==> config.mk <==
export PLATFORM = ihp-sg13g2
export DESIGN_NAME = keypad_scan
export DESIGN_NICKNAME = d
export VERILOG_FILES = /design/src/rtl/key_seg_pkg.sv /design/src/rtl/digit_shift_buf.sv /design/src/rtl/keypad_scan.sv
export SDC_FILE = /design/constraint.sdc
export NUM_CORES = 1
export LEC_CHECK = 0
export BUFFER_PORTS_ARGS = -buffer_cell sg13g2_buf_2
export CELL_PAD_IN_SITES_DETAIL_PLACEMENT = 0
export CELL_PAD_IN_SITES_GLOBAL_PLACEMENT = 2
export CORE_ASPECT_RATIO = 0.9
export CORE_MARGIN = 20
export CORE_UTILIZATION = 40
export CTS_CLUSTER_SIZE = 4
export DETAILED_ROUTE_END_ITERATION = 6
export GPL_TIMING_DRIVEN = 0
export PLACE_DENSITY_LB_ADDON = 0.15
export SKIP_LAST_GASP = 1
export SYNTH_ARGS = -nofsm -noshare
export SYNTH_HDL_FRONTEND = slang
export SYNTH_SLANG_ARGS = --single-unit
==> constraint.sdc <==
create_clock -name clk -period 2.05 [get_ports clk]
set_input_delay 0.41 -clock clk [delete_from_list [all_inputs] [get_ports clk]]
set_output_delay 0.41 -clock clk [all_outputs]
set_load 0.01 [all_outputs]
==> src/rtl/key_seg_pkg.sv <==
// rtl/key_seg_pkg.sv - shared types and constants for the key/segment path
//
// Purpose: FSM state encoding for keypad_scan, special key codes and the
//          counter-width helper used to size the scan and debounce counters.
// Ports:   none (package).

package key_seg_pkg;

  typedef enum logic [1:0] {
    SCAN     = 2'd0,
    DEBOUNCE = 2'd1,
    WAIT_REL = 2'd2
  } kp_state_t;

  localparam logic [3:0] KEY_CLR   = 4'd12;
  localparam logic [3:0] DIGIT_MAX = 4'd9;

  // Bits needed to hold the values 0..n; never less than one bit.
  function automatic int cnt_width(input int n);
    return (n < 1) ? 1 : $clog2(n + 1);
  endfunction

endpackage

==> src/rtl/digit_shift_buf.sv <==
// rtl/digit_shift_buf.sv - six-digit shift buffer feeding the display scanner
//
// Purpose: shifts accepted digits in from the newest end (dis6) and drops the
//          oldest (dis1); clr zeroes all six digits.
// Ports:   clk, rst_n (sync, active-low), load (shift din in), clr (zero all),
//          din[3:0] (digit), dis1..dis6[3:0] (dis1 oldest, dis6 newest).

module digit_shift_buf (
  input  logic       clk,
  input  logic       rst_n,
  input  logic       load,
  input  logic       clr,
  input  logic [3:0] din,
  output logic [3:0] dis1,
  output logic [3:0] dis2,
  output logic [3:0] dis3,
  output logic [3:0] dis4,
  output logic [3:0] dis5,
  output logic [3:0] dis6
);

  always_ff @(posedge clk) begin
    if (!rst_n || clr) begin
      dis1 <= 4'd0;
      dis2 <= 4'd0;
      dis3 <= 4'd0;
      dis4 <= 4'd0;
      dis5 <= 4'd0;
      dis6 <= 4'd0;
    end else if (load) begin
      dis1 <= dis2;
      dis2 <= dis3;
      dis3 <= dis4;
      dis4 <= dis5;
      dis5 <= dis6;
      dis6 <= din;
    end
  end

endmodule

==> src/rtl/keypad_scan.sv <==
// rtl/keypad_scan.sv - 4x4 matrix keypad scanner with debounce and digit buffer
//
// Purpose: rotates one active-low row at a time, detects a pressed column,
//          debounces it, emits one key_valid pulse per press and feeds digits
//          into a six-digit buffer for the display scanner.
// Ports:   clk, rst_n (sync, active-low), col[3:0] (async, active-low),
//          row[3:0] (one bit low), key_code[3:0] (row*4+col of last key),
//          key_valid (1-cycle pulse), dis1..dis6[3:0] (digit buffer).

module keypad_scan #(
  parameter int SCAN_CYCLES = 50_000,
  parameter int DEB_CYCLES  = 1_000_000
) (
  input  logic       clk,
  input  logic       rst_n,
  input  logic [3:0] col,
  output logic [3:0] row,
  output logic [3:0] key_code,
  output logic       key_valid,
  output logic [3:0] dis1,
  output logic [3:0] dis2,
  output logic [3:0] dis3,
  output logic [3:0] dis4,
  output logic [3:0] dis5,
  output logic [3:0] dis6
);

  import key_seg_pkg::*;

  localparam int SW = cnt_width(SCAN_CYCLES);
  localparam int DW = cnt_width(DEB_CYCLES);
  localparam logic [SW-1:0] DWELL_LAST = SW'(SCAN_CYCLES - 1);
  localparam logic [DW-1:0] DEB_LAST   = DW'(DEB_CYCLES - 1);

  // Lowest-index low column wins when several are pressed together.
  function automatic logic [1:0] low_col(input logic [3:0] c);
    if (!c[0])      return 2'd0;
    else if (!c[1]) return 2'd1;
    else if (!c[2]) return 2'd2;
    else            return 2'd3;
  endfunction

  logic [3:0]    col_meta, col_s, col_lat, col_lat_nxt;
  kp_state_t     state, state_nxt;
  logic [1:0]    row_idx, row_idx_nxt;
  logic [SW-1:0] dwell_cnt, dwell_nxt;
  logic [DW-1:0] deb_cnt, deb_nxt;
  logic          fire;
  logic [3:0]    code;
  logic          buf_load, buf_clr;

  assign row      = ~(4'b0001 << row_idx);
  assign code     = {row_idx, low_col(col_lat)};
  assign buf_load = fire && (code <= DIGIT_MAX);
  assign buf_clr  = fire && (code == KEY_CLR);

  always_ff @(posedge clk) begin
    if (!rst_n) begin
      col_meta  <= 4'hF;
      col_s     <= 4'hF;
      state     <= SCAN;
      row_idx   <= 2'd0;
      dwell_cnt <= '0;
      deb_cnt   <= '0;
      col_lat   <= 4'hF;
      key_code  <= 4'd0;
      key_valid <= 1'b0;
    end else begin
      col_meta  <= col;
      col_s     <= col_meta;
      state     <= state_nxt;
      row_idx   <= row_idx_nxt;
      dwell_cnt <= dwell_nxt;
      deb_cnt   <= deb_nxt;
      col_lat   <= col_lat_nxt;
      key_valid <= fire;
      if (fire) key_code <= code;
    end
  end

  always_comb begin
    state_nxt   = state;
    row_idx_nxt = row_idx;
    dwell_nxt   = dwell_cnt;
    deb_nxt     = deb_cnt;
    col_lat_nxt = col_lat;
    fire        = 1'b0;
    unique case (state)
      SCAN: begin
        // Sample only on the last dwell cycle so the columns have settled
        // through the synchronizer after the row change.
        if (dwell_cnt >= DWELL_LAST) begin
          dwell_nxt = '0;
          if (col_s != 4'hF) begin
            col_lat_nxt = col_s;
            deb_nxt     = '0;
            state_nxt   = DEBOUNCE;
          end else begin
            row_idx_nxt = row_idx + 2'd1;
          end
        end else begin
          dwell_nxt = dwell_cnt + 1'b1;
        end
      end
      DEBOUNCE: begin
        if (col_s != col_lat) begin
          // Bounce: restart the dwell on the same row.
          state_nxt = SCAN;
          dwell_nxt = '0;
          deb_nxt   = '0;
        end else if (deb_cnt >= DEB_LAST) begin
          // The pulse register lands on the DEB_CYCLES-th edge after entry.
          fire      = 1'b1;
          deb_nxt   = '0;
          state_nxt = WAIT_REL;
        end else begin
          deb_nxt = deb_cnt + 1'b1;
        end
      end
      WAIT_REL: begin
        if (col_s != 4'hF) begin
          deb_nxt = '0;
        end else if (deb_cnt >= DEB_LAST) begin
          deb_nxt     = '0;
          dwell_nxt   = '0;
          row_idx_nxt = row_idx + 2'd1;
          state_nxt   = SCAN;
        end else begin
          deb_nxt = deb_cnt + 1'b1;
        end
      end
      default: state_nxt = SCAN;
    endcase
  end

  digit_shift_buf u_buf (
    .clk   (clk),
    .rst_n (rst_n),
    .load  (buf_load),
    .clr   (buf_clr),
    .din   (code),
    .dis1  (dis1),
    .dis2  (dis2),
    .dis3  (dis3),
    .dis4  (dis4),
    .dis5  (dis5),
    .dis6  (dis6)
  );

endmodule

# Yosys cells after proc, flatten, opt, wreduce, memory -nomap -nowiden
# Index checks and enable logic that the tools add are counted.
op_classes:
  add_sub_neg: 3
  order_cmp: 3
  eq_ne: 12
  shifts: 1
  mux: 29
  n_bitwise: 1
  reduce_logical: 12
op_table:
  columns: ["operator", "n"]
  rows:
  - ["2-to-1 mux 20 bit", 5]
  - ["2-to-1 mux 16 bit", 4]
  - ["one-hot mux 20 bit (3 select lines)", 1]
  - ["one-hot mux 16 bit (3 select lines)", 1]
  - ["2-to-1 mux 2 bit", 12]
  - ["adder 20 x 1 -> 20 bit (second input constant)", 1]
  - ["greater-or-equal comparator 20 bit (second input constant)", 1]
  - ["adder 16 x 1 -> 16 bit (second input constant)", 1]
  - ["greater-or-equal comparator 16 bit (second input constant)", 1]
  - ["inequality test 2 bit (second input constant)", 6]
  - ["AND reduction 5 bit", 2]
  - ["one-hot mux 2 bit (3 select lines)", 1]
  - ["AND reduction 3 bit", 2]
  - ["== test 4 bit (second input constant)", 1]
  - ["<= comparator 4 bit (second input constant)", 1]
  - ["2-to-1 mux 1 bit", 4]
  - ["inequality test 4 bit", 1]
  - ["inequality test 4 bit (second input constant)", 1]
  - ["inverter 4 bit", 1]
  - ["one-hot mux 2 bit (2 select lines)", 1]
  - ["AND reduction 4 bit", 1]
  - ["<< shifter 1 x 2 -> 4 bit (first input constant)", 1]
  - ["inequality test 3 bit (second input constant)", 1]
  - ["nonzero test 3 bit", 1]
  - ["8 further kinds", 9]
totals:
  register_bits: 81
  in_bits: 6
  output_inout_bits: 33

# Depth between registers and ports, before layout
# Gate-level depths: netlist of run 1.
logic_depth:
  ltp_word: 6
  depth_mapped: 10
  mapped_depth_nobuf: 6

# Hierarchy
# A second synthesis of run 1 with hierarchy kept.
hier_totals:
  hier_cells: 458
  hier_area_um2: 7839.9
by_module_without_submodules:
  columns: ["mod", "instances", "cells_each", "area_each_um2", "seq_area_each_um2"]
  rows:
  - ["keypad_scan", 1, 353, 5806.0, 2792.4]
  - ["digit_shift_buf", 1, 105, 2033.9, 1175.7]

# Worst setup path after synthesis of run 1
# OpenSTA, ideal clock, no wires.
synth_timing:
  kind: "register -> register"
  from: "reg deb_cnt[1]"
  to: "reg deb_cnt[17]"
  setup_ns: 0.120
  t_arrival_ns: 1.271
  required_ns: 1.930
  setup_slack_ns: 0.659
  stages_incl_launch_ff: 11
  period_less_slack_ns: 1.391
  cell_sequence: "dfrbpq_1 > nand3_1 > or2_1 > a221oi_1 > buf_4 > a221oi_1 > buf_4 > o21ai_1 > buf_4 > buf_16 > nor2_2"
synth_between:
  elab_chain_len: 4
  elab_cells_between_ends: 6
  cone_classes: "add/sub (1); order compare (1); mux (4)"
synth_lines:
  columns: ["element", "line_no", "rtl"]
  rows:
  - ["start, declared", "keypad_scan.sv:47", "logic [DW-1:0] deb_cnt, deb_nxt;"]
  - ["start signal, assigned", "keypad_scan.sv:74", "deb_cnt <= deb_nxt;"]
  - ["adder 20 x 1 -> 20 bit or greater-or-equal comparator 20 bit (tied branches)", null, null]
  - ["2-to-1 mux 20 bit *", "keypad_scan.sv:111, keypad_scan.sv:123", null]
  - ["2-to-1 mux 20 bit (on tied branches)", "keypad_scan.sv:121, keypad_scan.sv:106", null]
  - ["one-hot mux 20 bit (3 select lines) *", "keypad_scan.sv:88", "unique case (state)"]
# Every way passes the cells marked *; elsewhere a longest branch is shown, timed or not.
# A chain may end at the register's enable or synchronous reset.

# Worst setup path in the final report of run 1
layout_timing:
  from: "reg state[1]"
  to: "reg deb_cnt[9]"
layout_between:
  elab_chain_len: 3
  elab_cells_between_ends: 8
  cone_classes: "eq/ne (4); mux (1); reduce/logical (3)"
layout_lines:
  columns: ["element", "line_no", "rtl"]
  rows:
  - ["start, declared", "keypad_scan.sv:44", "kp_state_t state, state_nxt;"]
  - ["start signal, assigned", "keypad_scan.sv:71", "state <= state_nxt;"]
  - ["== test 2 bit, or another cell as far along", "keypad_scan.sv:88", null]
  - ["nonzero test 3 bit (no source line) or inequality test 2 bit (tied branches)", null, null]
  - ["AND reduction 3 bit (no source line)", null, null]
# Several ways; a longest one is shown, not always the timed one.

==> summary.md, run 1 <==
| Metric | Value |
|---|---|
| Power per cell area | `403 nW/um2` |
| Place WS | `-0.0413 ns` |
| CP endpoint kind | `register` |
| Layout area overhead | `24.5%` |
| Reg2Reg Depth | `13` |
| Synth area leaders | `dfrbpq_1, mux2_1, a21oi_1, nand2b_1, nand2_1` |
| Distinct cells, synth | `33` |
| HPWL after DPL | `10500 um` |
| Final setup viols | `0` |
| Reg-to-reg endpoint | `deb_cnt[9]` |
| Delay-heaviest family, CP | `buffers and inverters` |
| Port bufs | `37` |
| WP depth | `13` |
| Final Slew Violations | `0` |
| Cells after synthesis | `460` |
| Die area | `~32000 um2` |
| Reg2Reg Launch Point | `state[1]` |
| Initial drt markers | `137` |
| Gr usage total | `0.0613` |
| CTS Root Cell | `buf_8` |
| Pleak | `0.622 uW` |
| Area taken by multi-input logic gates | `3300 um2` |
| Final WL | `14100 um` |
| Max Cap Viol | `0` |
| Critical path cell sequence | `buf_4 -> buf_1 -> nor2_1 -> o21ai_1 -> buf_2 -> o21ai_1 -> buf_4 -> buf_2 -> buf_8 -> buf_1 -> nor2_1 -> xnor2_1 -> nor2_2` |
| Worst path required time | `2.23 ns` |
| Most frequent cells in the layout | `dfrbpq_1, tiehi, buf_2, inv_1, a21oi_1` |
| Final core utilization | `0.515` |
| Tap cell count | `0` |
| Vias in the first global route | `3530` |
| Yosys top cell by area | `dfrbpq_1` |
| DRT Pass-1 Iters | `4` |
| GP Congestion | `0.510` |
| Register area | `3970 um2` |
| Slew @ Worst Pin | `0.350 ns` |
| Rows | `34` |
| Arrival time worst endpoint | `roughly 2.1 ns` |
| Hold path startpoint | `col_meta[2]` |
| WL Metal4 | `97 um` |
| Post-route clock period utilization | `0.930` |
| Run status | `finished, violations left` |
| Worst setup margin | `0.143 ns` |
| WL/cell | `22.4 um` |
| Post-CTS Hold Fix Bufs | `0` |
| Max-fanout violation count | `1` |
| Clock Tree Buf Depth | `2` |
| Unrepaired setup endpoints after global routing | `false` |
| Clock Latency Late Sink | `0.30 ns` |
| Number of synthesized register bits | `approximately 80` |
| Max Fanout on Critical Path | `8` |
| Failing checks | `max-fanout violations` |
| Worst path buffer plus inverter count | `7` |
| Die span in x | `188 um` |
| Vias per inst | `approximately 5.5` |
| Seq/Total Area, Yosys | `0.506` |
| Worst Setup SP | `state[1]` |
| Wl on Metal2 | `about 7500 um` |
| Hold Fails Final Rpt | `0` |
| Number of antenna diodes | `0` |
| First-pass GRT wire length | `22500 um` |
| DRC viols | `0` |
| Sink Count | `just over 80` |
| Final layout net count | `623` |
| Core Region | `18900 um2` |
| CP endpoint | `deb_cnt[9]` |
| Tmin final | `1.91 ns` |
| Initial Utilization | `0.414` |
| Number of H-tree levels | `4` |
| Mean Syn Cell Area | `17.0 um2` |
| Io pins | `39` |
| Flop2flop setup slack | `0.14 ns` |
| Routed length on Metal3 | `6510 um` |
| Final ANT Viol Nets | `0` |
| Critical path's slowest cell | `o21ai_1` |
| GR Overflow Total | `0` |
| Crit path kind | `register to register` |
| CTS tree | `built` |
| Top-area cell type share of the netlist area | `0.506` |
| Total power | `3930 uW` |
| CTS Buf Count | `17` |
| Die height | `between 150 and 200 um` |
| Worst hold path class | `register to register` |
| VDD IR max | `0.00778 V` |
| Startpoint Class | `register` |
| Initial antenna violation count | `0` |
| Mapped cell area | `7840 um2` |
| Clock skew | `between 0.005 and 0.006 ns` |
| Worst relative slew slack | `0.860` |
| DR vias | `3467` |
| Largest net degree at the start of global routing | `17` |
| FILL cells | `1119` |
| Layout cell share with drive strength beyond 1 | `0.151` |
| Clk slew on worst S/H paths | `0.03 ns` |
| Critical Path Max Stage Delay | `0.19 ns` |
| Max Fclk | `524 MHz` |
| Ys Warns | `1` |
==> metal layers <==
| layer | up-vias | part of all wire | GRT usage |
|---|---|---|---|
| Metal3 | 29 | 0.46 | 0.101 |
| Metal5 | - | 0 | 0 |
| Metal1 | 1877 | - | - |
| Metal2 | 1561 | 0.53 | 0.150 |
| Metal4 | 0 | 0.0069 | 0 |
==> Yosys cell counts <==
| master | number |
|---|---|
| a21o_1 | 2 |
| nor2_1 | 29 |
| nand2_2 | 1 |
| nor3_2 | 2 |
| inv_1 | 29 |
| nor4_2 | 2 |
| a221oi_1 | 8 |
| nand3_1 | 16 |
| buf_4 | 10 |
| mux2_1 | 25 |
| nor2b_1 | 2 |
| xor2_1 | 1 |
| a21oi_1 | 39 |
| nor4_1 | 8 |
| xnor2_1 | 15 |
| buf_8 | 3 |
| o21ai_1 | 23 |
| nand2_1 | 33 |
| and2_1 | 26 |
| buf_1 | 7 |
| a22oi_1 | 1 |
| or2_1 | 8 |
| and4_1 | 2 |
| tiehi | 1 |
| nor3_1 | 23 |
| nor2_2 | 11 |
| or3_1 | 3 |
| nand2b_1 | 28 |
| buf_2 | 6 |
| nand4_1 | 11 |
| and3_1 | 2 |
| buf_16 | 2 |
| dfrbpq_1 | 81 |
==> cell families after synthesis <==
| group | share of synthesized area |
|---|---|
| AOI/OAI and AO/OA | 0.0912 |
| xor gates and xnor gates | 0.0296 |
| buffers and inverters | 0.0727 |
| DFF | 0.506 |
| muxes | 0.0579 |
| other | 0.000926 |
| and+or+nand+nor | 0.241 |
==> where the power goes <==
group / total, uW / internal (uW) / switching (uW)
Combinational: 71.7 / 21.7 / 49.9
Clock: 1730 / 1190 / 543
Sequential: 2130 / 2130 / 5.26
Total: 3930 / 3340 / 598
==> flip-flops by register name (all words and copies together) (netlist names) <==
signal and cells:
u_buf.dis1 4, key_code 4, row_idx 2, u_buf.dis3 4
u_buf.dis4 4, key_valid 1, u_buf.dis5 4, u_buf.dis2 4
u_buf.dis6 4, state 2, deb_cnt 20, col_s 4
col_meta 4, dwell_cnt 16, col_lat 4
==> metrics by stage <==
step | TNS (ns) | std cells | instance area, um2 | hold slack (ns)
5_1_grt | 0 | 630 | 9750 | 0.233
6_report | 0 | 630 | 9750 | 0.263
3_5_place_dp | -0.301 | 594 | 8880 | 0.257
4_1_cts | 0 | 627 | 9730 | 0.246
3_3_place_gp | 0 | 577 | 8750 | 0.255
2_1_floorplan | 0 | 540 | 8420 | 0.253
==> area by class of cell <==
class                   instances  share of cell area
clock buffers                  17              0.0768
tie cells                      81              0.0603
inverters                      29              0.0162
multi-input cells             321               0.339
repair buffers                 58              0.0506
clock inverters                15             0.00837
flip-flops and latches         81               0.407
plain buffers                  28              0.0422
==> repair_timing <==
| action | in CTS | in global routing |
|---|---|---|
| resized for setup | 1 | 2 |
| setup buffers | 1 | 3 |
| pin swaps | 1 | 1 |
| endpoints found under the setup margin | 8 | 22 |
==> worst min-delay path by stage <==
| stage | to | slack [ns] | cells past startpoint |
|---|---|---|---|
| final | col_s[2] | 0.26 | 1 |
| after global routing | col_meta[0] | 0.23 | 2 |
| after CTS | col_meta[0] | 0.25 | 2 |
| after detailed placement | col_s[1] | 0.26 | 1 |
| after global placement | col_s[2] | 0.26 | 1 |
| after floorplan | col_s[0] | 0.25 | 1 |
Power figures use the tool's default switching activity.
==> run 2: changes to the inputs <==
Settings changed: CORE_UTILIZATION 40 to 25, CTS_BUF_LIST from default to sg13g2_buf_8.
Clock period 2.05 ns to 2.1 ns, I/O delays scaled along.
==> summary.md, run 2 (synthesis gave the netlist of run 1 again) <==
| Metric | Value |
|---|---|
| Final WL | `15300 um (was 14100 um)` |
| Layout area overhead | `20.1% (was 24.5%)` |
| Clock skew | `0.00789 ns (was 0.00501 ns)` |
| Place WS | `-0.0504 ns (was -0.0413 ns)` |
| Largest regs | `deb_cnt x20, dwell_cnt x16 (unchanged)` |
| Worst relative slew slack | `0.847 (was 0.860)` |
| CTS tree | `built (unchanged)` |
| Placed Instances | `594 (unchanged)` |
| Register share of total power | `0.648 (was 0.542)` |
| Core Region | `30300 um2 (was 18900 um2)` |
| Number of flip-flops in the largest register | `20 (unchanged)` |
| Crit path kind | `register to register (unchanged)` |
| Max Fclk | `534 MHz (was 524 MHz)` |
| Final core utilization | `0.311 (was 0.515)` |
| Die span in x | `227 um (was 188 um)` |
| Hold Fails Final Rpt | `0 (unchanged)` |
| Vias per inst | `5.47 (was 5.50)` |
| Power per cell area | `341 nW/um2 (was 403 nW/um2)` |
| Tmin final | `1.87 ns (was 1.91 ns)` |
| CTS Buf Count | `17 (unchanged)` |
| Max Fanout on Critical Path | `8 (unchanged)` |
| Unrepaired setup endpoints after global routing | `false (unchanged)` |
| Total power | `3210 uW (was 3930 uW)` |
| Final layout net count | `623 (unchanged)` |
| Max Cap Viol | `0 (unchanged)` |
| Post-route clock period utilization | `0.892 (was 0.930)` |
| Clock Tree Buf Depth | `2 (unchanged)` |
| HPWL after DPL | `11500 um (was 10500 um)` |
| Largest net degree at the start of global routing | `17 (unchanged)` |
| Clock Latency Late Sink | `0.23 ns (was 0.30 ns)` |
| Final setup viols | `0 (unchanged)` |
| VDD IR max | `0.00459 V (was 0.00778 V)` |
| Arrival time worst endpoint | `1.98 ns (was 2.08 ns)` |
| Critical path cell sequence | `buf_4 -> buf_1 -> nor2_1 -> o21ai_1 -> buf_2 -> o21ai_1 -> buf_4 -> buf_2 -> o21ai_1 -> buf_4 -> buf_16 -> buf_2 -> nor2_2 (was buf_4 -> buf_1 -> nor2_1 -> o21ai_1 -> buf_2 -> o21ai_1 -> buf_4 -> buf_2 -> buf_8 -> buf_1 -> nor2_1 -> xnor2_1 -> nor2_2)` |
| CP endpoint kind | `register (unchanged)` |
| Pleak | `1.34 uW (was 0.622 uW)` |
| Clk slew on worst S/H paths | `0.03 ns (about the same)` |
| Vias in the first global route | `3647 (was 3530)` |
| Max-fanout violation count | `1 (unchanged)` |
| GR Overflow Total | `0 (unchanged)` |
| Die area | `47100 um2 (was 32400 um2)` |
| Worst setup margin | `0.226 ns (was 0.143 ns)` |
| Internal | `2710 uW (was 3340 uW)` |
| DRC viols | `0 (unchanged)` |
| DRT Pass-1 Iters | `4 (unchanged)` |
| Gr usage total | `0.0451 (was 0.0613)` |
| Number of H-tree levels | `4 (unchanged)` |
| First-pass GRT wire length | `23800 um (was 22500 um)` |
| Critical path's slowest cell | `o21ai_1 (unchanged)` |
| NetSw | `503 uW (was 598 uW)` |
| Clock power share | `0.331 (was 0.440)` |
| Worst path buffer plus inverter count | `8 (was 7)` |
| Most flop-heavy register | `deb_cnt (unchanged)` |
| Setup_tns | `0 ns (unchanged)` |
| Switching share of power | `0.157 (was 0.152)` |
| Port bufs | `37 (unchanged)` |
| Failing checks | `max-fanout violations (unchanged)` |
| Initial antenna violation count | `0 (unchanged)` |
| Final Non-Filler Cells | `630 (unchanged)` |
| Slew @ Worst Pin | `0.383 ns (was 0.350 ns)` |
| Startpoint Class | `register (unchanged)` |
| Number of antenna diodes | `0 (unchanged)` |
| WL/cell | `24.2 um (was 22.4 um)` |
| Io pins | `39 (unchanged)` |
| Worst path required time | `2.21 ns (was 2.23 ns)` |
| Most frequent cells in the layout | `dfrbpq_1, tiehi, buf_2, inv_1, a21oi_1 (unchanged)` |
| Run status | `finished, violations left (unchanged)` |
| CTS Root Cell | `buf_8 (unchanged)` |
| Post-CTS Hold Fix Bufs | `0 (unchanged)` |
| Critical Path Max Stage Delay | `0.18 ns (was 0.19 ns)` |
| Tap cell count | `0 (unchanged)` |
| Final Slew Violations | `0 (unchanged)` |
| Final ANT Viol Nets | `0 (unchanged)` |
| DR vias | `3448 (was 3467)` |
| Initial Utilization | `0.259 (was 0.414)` |
| Sink Count | `81 (unchanged)` |
| Worst hold path class | `register to register (unchanged)` |
| Rows | `43 (was 34)` |
| Delay-heaviest family, CP | `buffers and inverters (unchanged)` |
| Logic pwr share | `0.022 (was 0.018)` |
| Initial drt markers | `127 (was 137)` |
| Layout cell share with drive strength beyond 1 | `0.152 (was 0.151)` |
| GP Congestion | `0.488 (was 0.510)` |
| Die height | `208 um (was 173 um)` |
-- run 2: cell count changes in the layout (fill, tap and decap cells not counted) --
cell	before	now
buf_16	18	2
buf_8	4	20
buf_1	25	24
buf_4	10	11
-- run 2: metrics by stage --
step,hold slack [ns],instance area [um2]
finish,0.265,9410
global route,0.292,9410
CTS,0.266,9390
detailed placement,0.258,8880
global placement,0.259,8750
floorplan,0.253,8420
-- run 2: cell type report --
| type | instances | area, um2 |
|---|---|---|
| fill | 2047 | 20900 |
| sequential | 81 | 3970 |
| multi-input combinational | 321 | 3300 |
| tie | 81 | 588 |
| timing repair buffer | 58 | 501 |
| buffer | 28 | 412 |
| clock buffer | 17 | 401 |
| inverter | 29 | 158 |
| clock inverter | 15 | 81.6 |
-- run 2: metal layers --
layer	up-vias	global-route usage	wire (um)
Metal1	1871	-	-
Metal3	34	0.0800	7290
Metal4	2	0	160
Metal5	-	0	4
Metal2	1541	0.103	7810
-- run 2: worst register-to-register path: cells and delay by family (launching register included) --
kind                   cells  stage delay (ns)
buffers and inverters      8             1.01
AOI/OAI and AO/OA          3             0.34
and+or+nand+nor            2             0.23
DFF                        1             0.17
-- run 2: final timing paths --
kind | slack, ns | startpoint | end | cells after the start
setup / recovery | 0.23 | state[1] | deb_cnt[17] | 13
hold / removal | 0.26 | col_meta[2] | col_s[2] | 1
hold reg to reg | 0.26 | col_meta[2] | col_s[2] | 1
setup reg to reg | 0.23 | state[1] | deb_cnt[17] | 13
-- run 2: power groups by stage --
stage	sequential, uW	clock (uW)	combinational [uW]
2_1_floorplan	2100	0	48.7
3_3_place_gp	2100	0	65.6
3_5_place_dp	2100	0	69.4
4_1_cts	2080	1110	69.5
5_1_grt	2080	1170	81.2
6_report	2080	1060	69.6
-- run 2: timing repair --
item | in CTS | in global routing
resized for setup | 1 | 2
pin swaps | 1 | 1
setup buffers | 2 | 2
endpoints found under the setup margin | 8 | 22
==> run 3: changes to the inputs <==
Settings changed: CORE_UTILIZATION 25 to 41, PLACE_DENSITY from default to 0.92, PLACE_DENSITY_LB_ADDON 0.15 to default.
==> summary.md, run 3 (synthesis gave the netlist of run 1 again) <==
| Metric | Value |
|---|---|
| Max Cap Viol | `0 (unchanged)` |
| Largest net degree at the start of global routing | `17 (unchanged)` |
| Crit path kind | `register to register (unchanged)` |
| Number of H-tree levels | `4 (unchanged)` |
| GR Overflow Total | `0 (unchanged)` |
| VDD IR max | `0.00610 V (was 0.00459 V)` |
| Max Fanout on Critical Path | `8 (unchanged)` |
| Die span in x | `186 um (was 227 um)` |
| Failing checks | `max-fanout violations (unchanged)` |
| GP Congestion | `0.480 (was 0.488)` |
| Most frequent cells in the layout | `dfrbpq_1, tiehi, buf_2, inv_1, a21oi_1 (unchanged)` |
| Worst path required time | `2.21 ns (about the same)` |
| Min-Delay Path Depth | `1 (unchanged)` |
| CTS tree | `built (unchanged)` |
| Unrepaired setup endpoints after global routing | `false (unchanged)` |
| Total power | `3190 uW (was 3210 uW)` |
| DR vias | `3403 (was 3448)` |
| Initial Utilization | `0.432 (was 0.259)` |
| Reg2Reg Depth | `12 (was 13)` |
| Most flop-heavy register | `deb_cnt (unchanged)` |
| WL/cell | `21.6 um (was 24.2 um)` |
| Vias in the first global route | `3498 (was 3647)` |
| Worst setup margin | `0.160 ns (was 0.226 ns)` |
| First-pass GRT wire length | `21600 um (was 23800 um)` |
| Max Fclk | `515 MHz (was 534 MHz)` |
| Hold_ws | `0.263 ns (was 0.265 ns)` |
| Critical path's slowest cell | `nand4_1 (was o21ai_1)` |
| Die area | `31800 um2 (was 47100 um2)` |
| Slew @ Worst Pin | `0.372 ns (was 0.383 ns)` |
| CP endpoint kind | `register (unchanged)` |
| Final WL | `13500 um (was 15300 um)` |
| Number of flip-flops in the largest register | `20 (unchanged)` |
| Pleak | `0.584 uW (was 1.34 uW)` |
| Post-CTS Hold Fix Bufs | `0 (unchanged)` |
| FILL cells | `1075 (was 2047)` |
| Worst relative slew slack | `0.852 (was 0.847)` |
| Rows | `33 (was 43)` |
| Run status | `finished, violations left (unchanged)` |
| Vias per inst | `5.43 (was 5.47)` |
| Io pins | `39 (unchanged)` |
| Die height | `171 um (was 208 um)` |
| Critical Path Max Stage Delay | `0.24 ns (was 0.18 ns)` |
| Hold Fails Final Rpt | `0 (unchanged)` |
| Number of antenna diodes | `0 (unchanged)` |
| Tap cell count | `0 (unchanged)` |
| CTS Root Cell | `buf_8 (unchanged)` |
| Power per cell area | `341 nW/um2 (about the same)` |
| Final core utilization | `0.517 (was 0.311)` |
| Largest regs | `deb_cnt x20, dwell_cnt x16 (unchanged)` |
| Critical path cell sequence | `buf_4 -> buf_1 -> nor2b_1 -> nand4_1 -> or3_1 -> a221oi_1 -> buf_4 -> o21ai_1 -> buf_4 -> buf_16 -> buf_1 -> nor2_2 (was buf_4 -> buf_1 -> nor2_1 -> o21ai_1 -> buf_2 -> o21ai_1 -> buf_4 -> buf_2 -> o21ai_1 -> buf_4 -> buf_16 -> buf_2 -> nor2_2)` |
| Final ANT Viol Nets | `0 (unchanged)` |
| Arrival time worst endpoint | `2.05 ns (was 1.98 ns)` |
| Setup_tns | `0 ns (unchanged)` |
| HPWL after DPL | `10200 um (was 11500 um)` |
| DRC viols | `0 (unchanged)` |
| Layout area overhead | `19.7% (was 20.1%)` |
| Clk slew on worst S/H paths | `0.03 ns (about the same)` |
| Gr usage total | `0.0596 (was 0.0451)` |
| Port bufs | `37 (unchanged)` |
| Layout cell share with drive strength beyond 1 | `0.150 (was 0.152)` |
| Post-route clock period utilization | `0.924 (was 0.892)` |
| Cell repeated most along the worst path | `buf_4` |
| Clock Latency Late Sink | `0.23 ns (about the same)` |
| Final layout net count | `620 (was 623)` |
| Clock Tree Buf Depth | `2 (unchanged)` |
| Final Slew Violations | `0 (unchanged)` |
| Place WS | `0.0473 ns (was -0.0504 ns)` |
| Initial drt markers | `103 (was 127)` |
| Sink Count | `81 (unchanged)` |
| Core Region | `18100 um2 (was 30300 um2)` |
| DRT Pass-1 Iters | `4 (unchanged)` |
| Final setup viols | `0 (unchanged)` |
| Startpoint Class | `register (unchanged)` |
| Max-fanout violation count | `1 (unchanged)` |
| Clock skew | `0.00406 ns (was 0.00789 ns)` |
| Tmin final | `1.94 ns (was 1.87 ns)` |
| CTS Buf Count | `17 (unchanged)` |
| Worst hold path class | `register to register (unchanged)` |
| Initial antenna violation count | `0 (unchanged)` |
[run 3: metrics by stage]
| step | cell area, um2 | std cells |
|---|---|---|
| after floorplan | 8420 | 540 |
| after global placement | 8750 | 577 |
| after detailed placement | 8880 | 594 |
| after CTS | 9360 | 626 |
| after global routing | 9380 | 627 |
| final | 9380 | 627 |
[run 3: power by group]
| group | internal [uW] | switching (uW) | total, uW |
|---|---|---|---|
| logic | 21.0 | 47.2 | 68.3 |
| clock network | 611 | 436 | 1050 |
| registers | 2070 | 5.28 | 2080 |
[run 3: worst max-delay path, delay by kind of cell, from the launching register on]
kind / cells / cell delay (ns)
buf+inv: 6 / 0.76
simple gates: 4 / 0.66
compound gates: 2 / 0.22
flops: 1 / 0.17
[run 3: area by class of cell]
class | instances | area [um2] | share of cell area
buffer | 28 | 412 | 0.0439
clock buffer | 17 | 401 | 0.0427
clock inverter | 15 | 81.6 | 0.00870
inverter | 29 | 158 | 0.0168
multi-input combinational | 321 | 3300 | 0.352
sequential | 81 | 3970 | 0.423
tie | 81 | 588 | 0.0627
timing repair buffer | 55 | 470 | 0.0501
[run 3: layer usage]
metal,GRT usage,up-vias,wire (um),part of all wire
Metal3,0.0993,40,6220,0.46
Metal2,0.144,1496,7170,0.53
Metal5,0,-,0,0
Metal1,-,1867,-,-
Metal4,0,0,134,0.0099
[run 3: final timing paths]
| path | slack, ns | start | end |
|---|---|---|---|
| max reg2reg | 0.16 | state[1] | deb_cnt[15] |
| min | 0.26 | col_meta[0] | col_s[0] |
| min reg2reg | 0.26 | col_meta[0] | col_s[0] |
| max | 0.16 | state[1] | deb_cnt[15] |
[run 3: repair_timing]
| action | in CTS | in global routing |
|---|---|---|
| setup buffers | 0 | 1 |
| hold endpoints to repair | 0 | 0 |
| endpoints found under the setup margin | 0 | 14 |
| gates resized for setup | 0 | 2 |
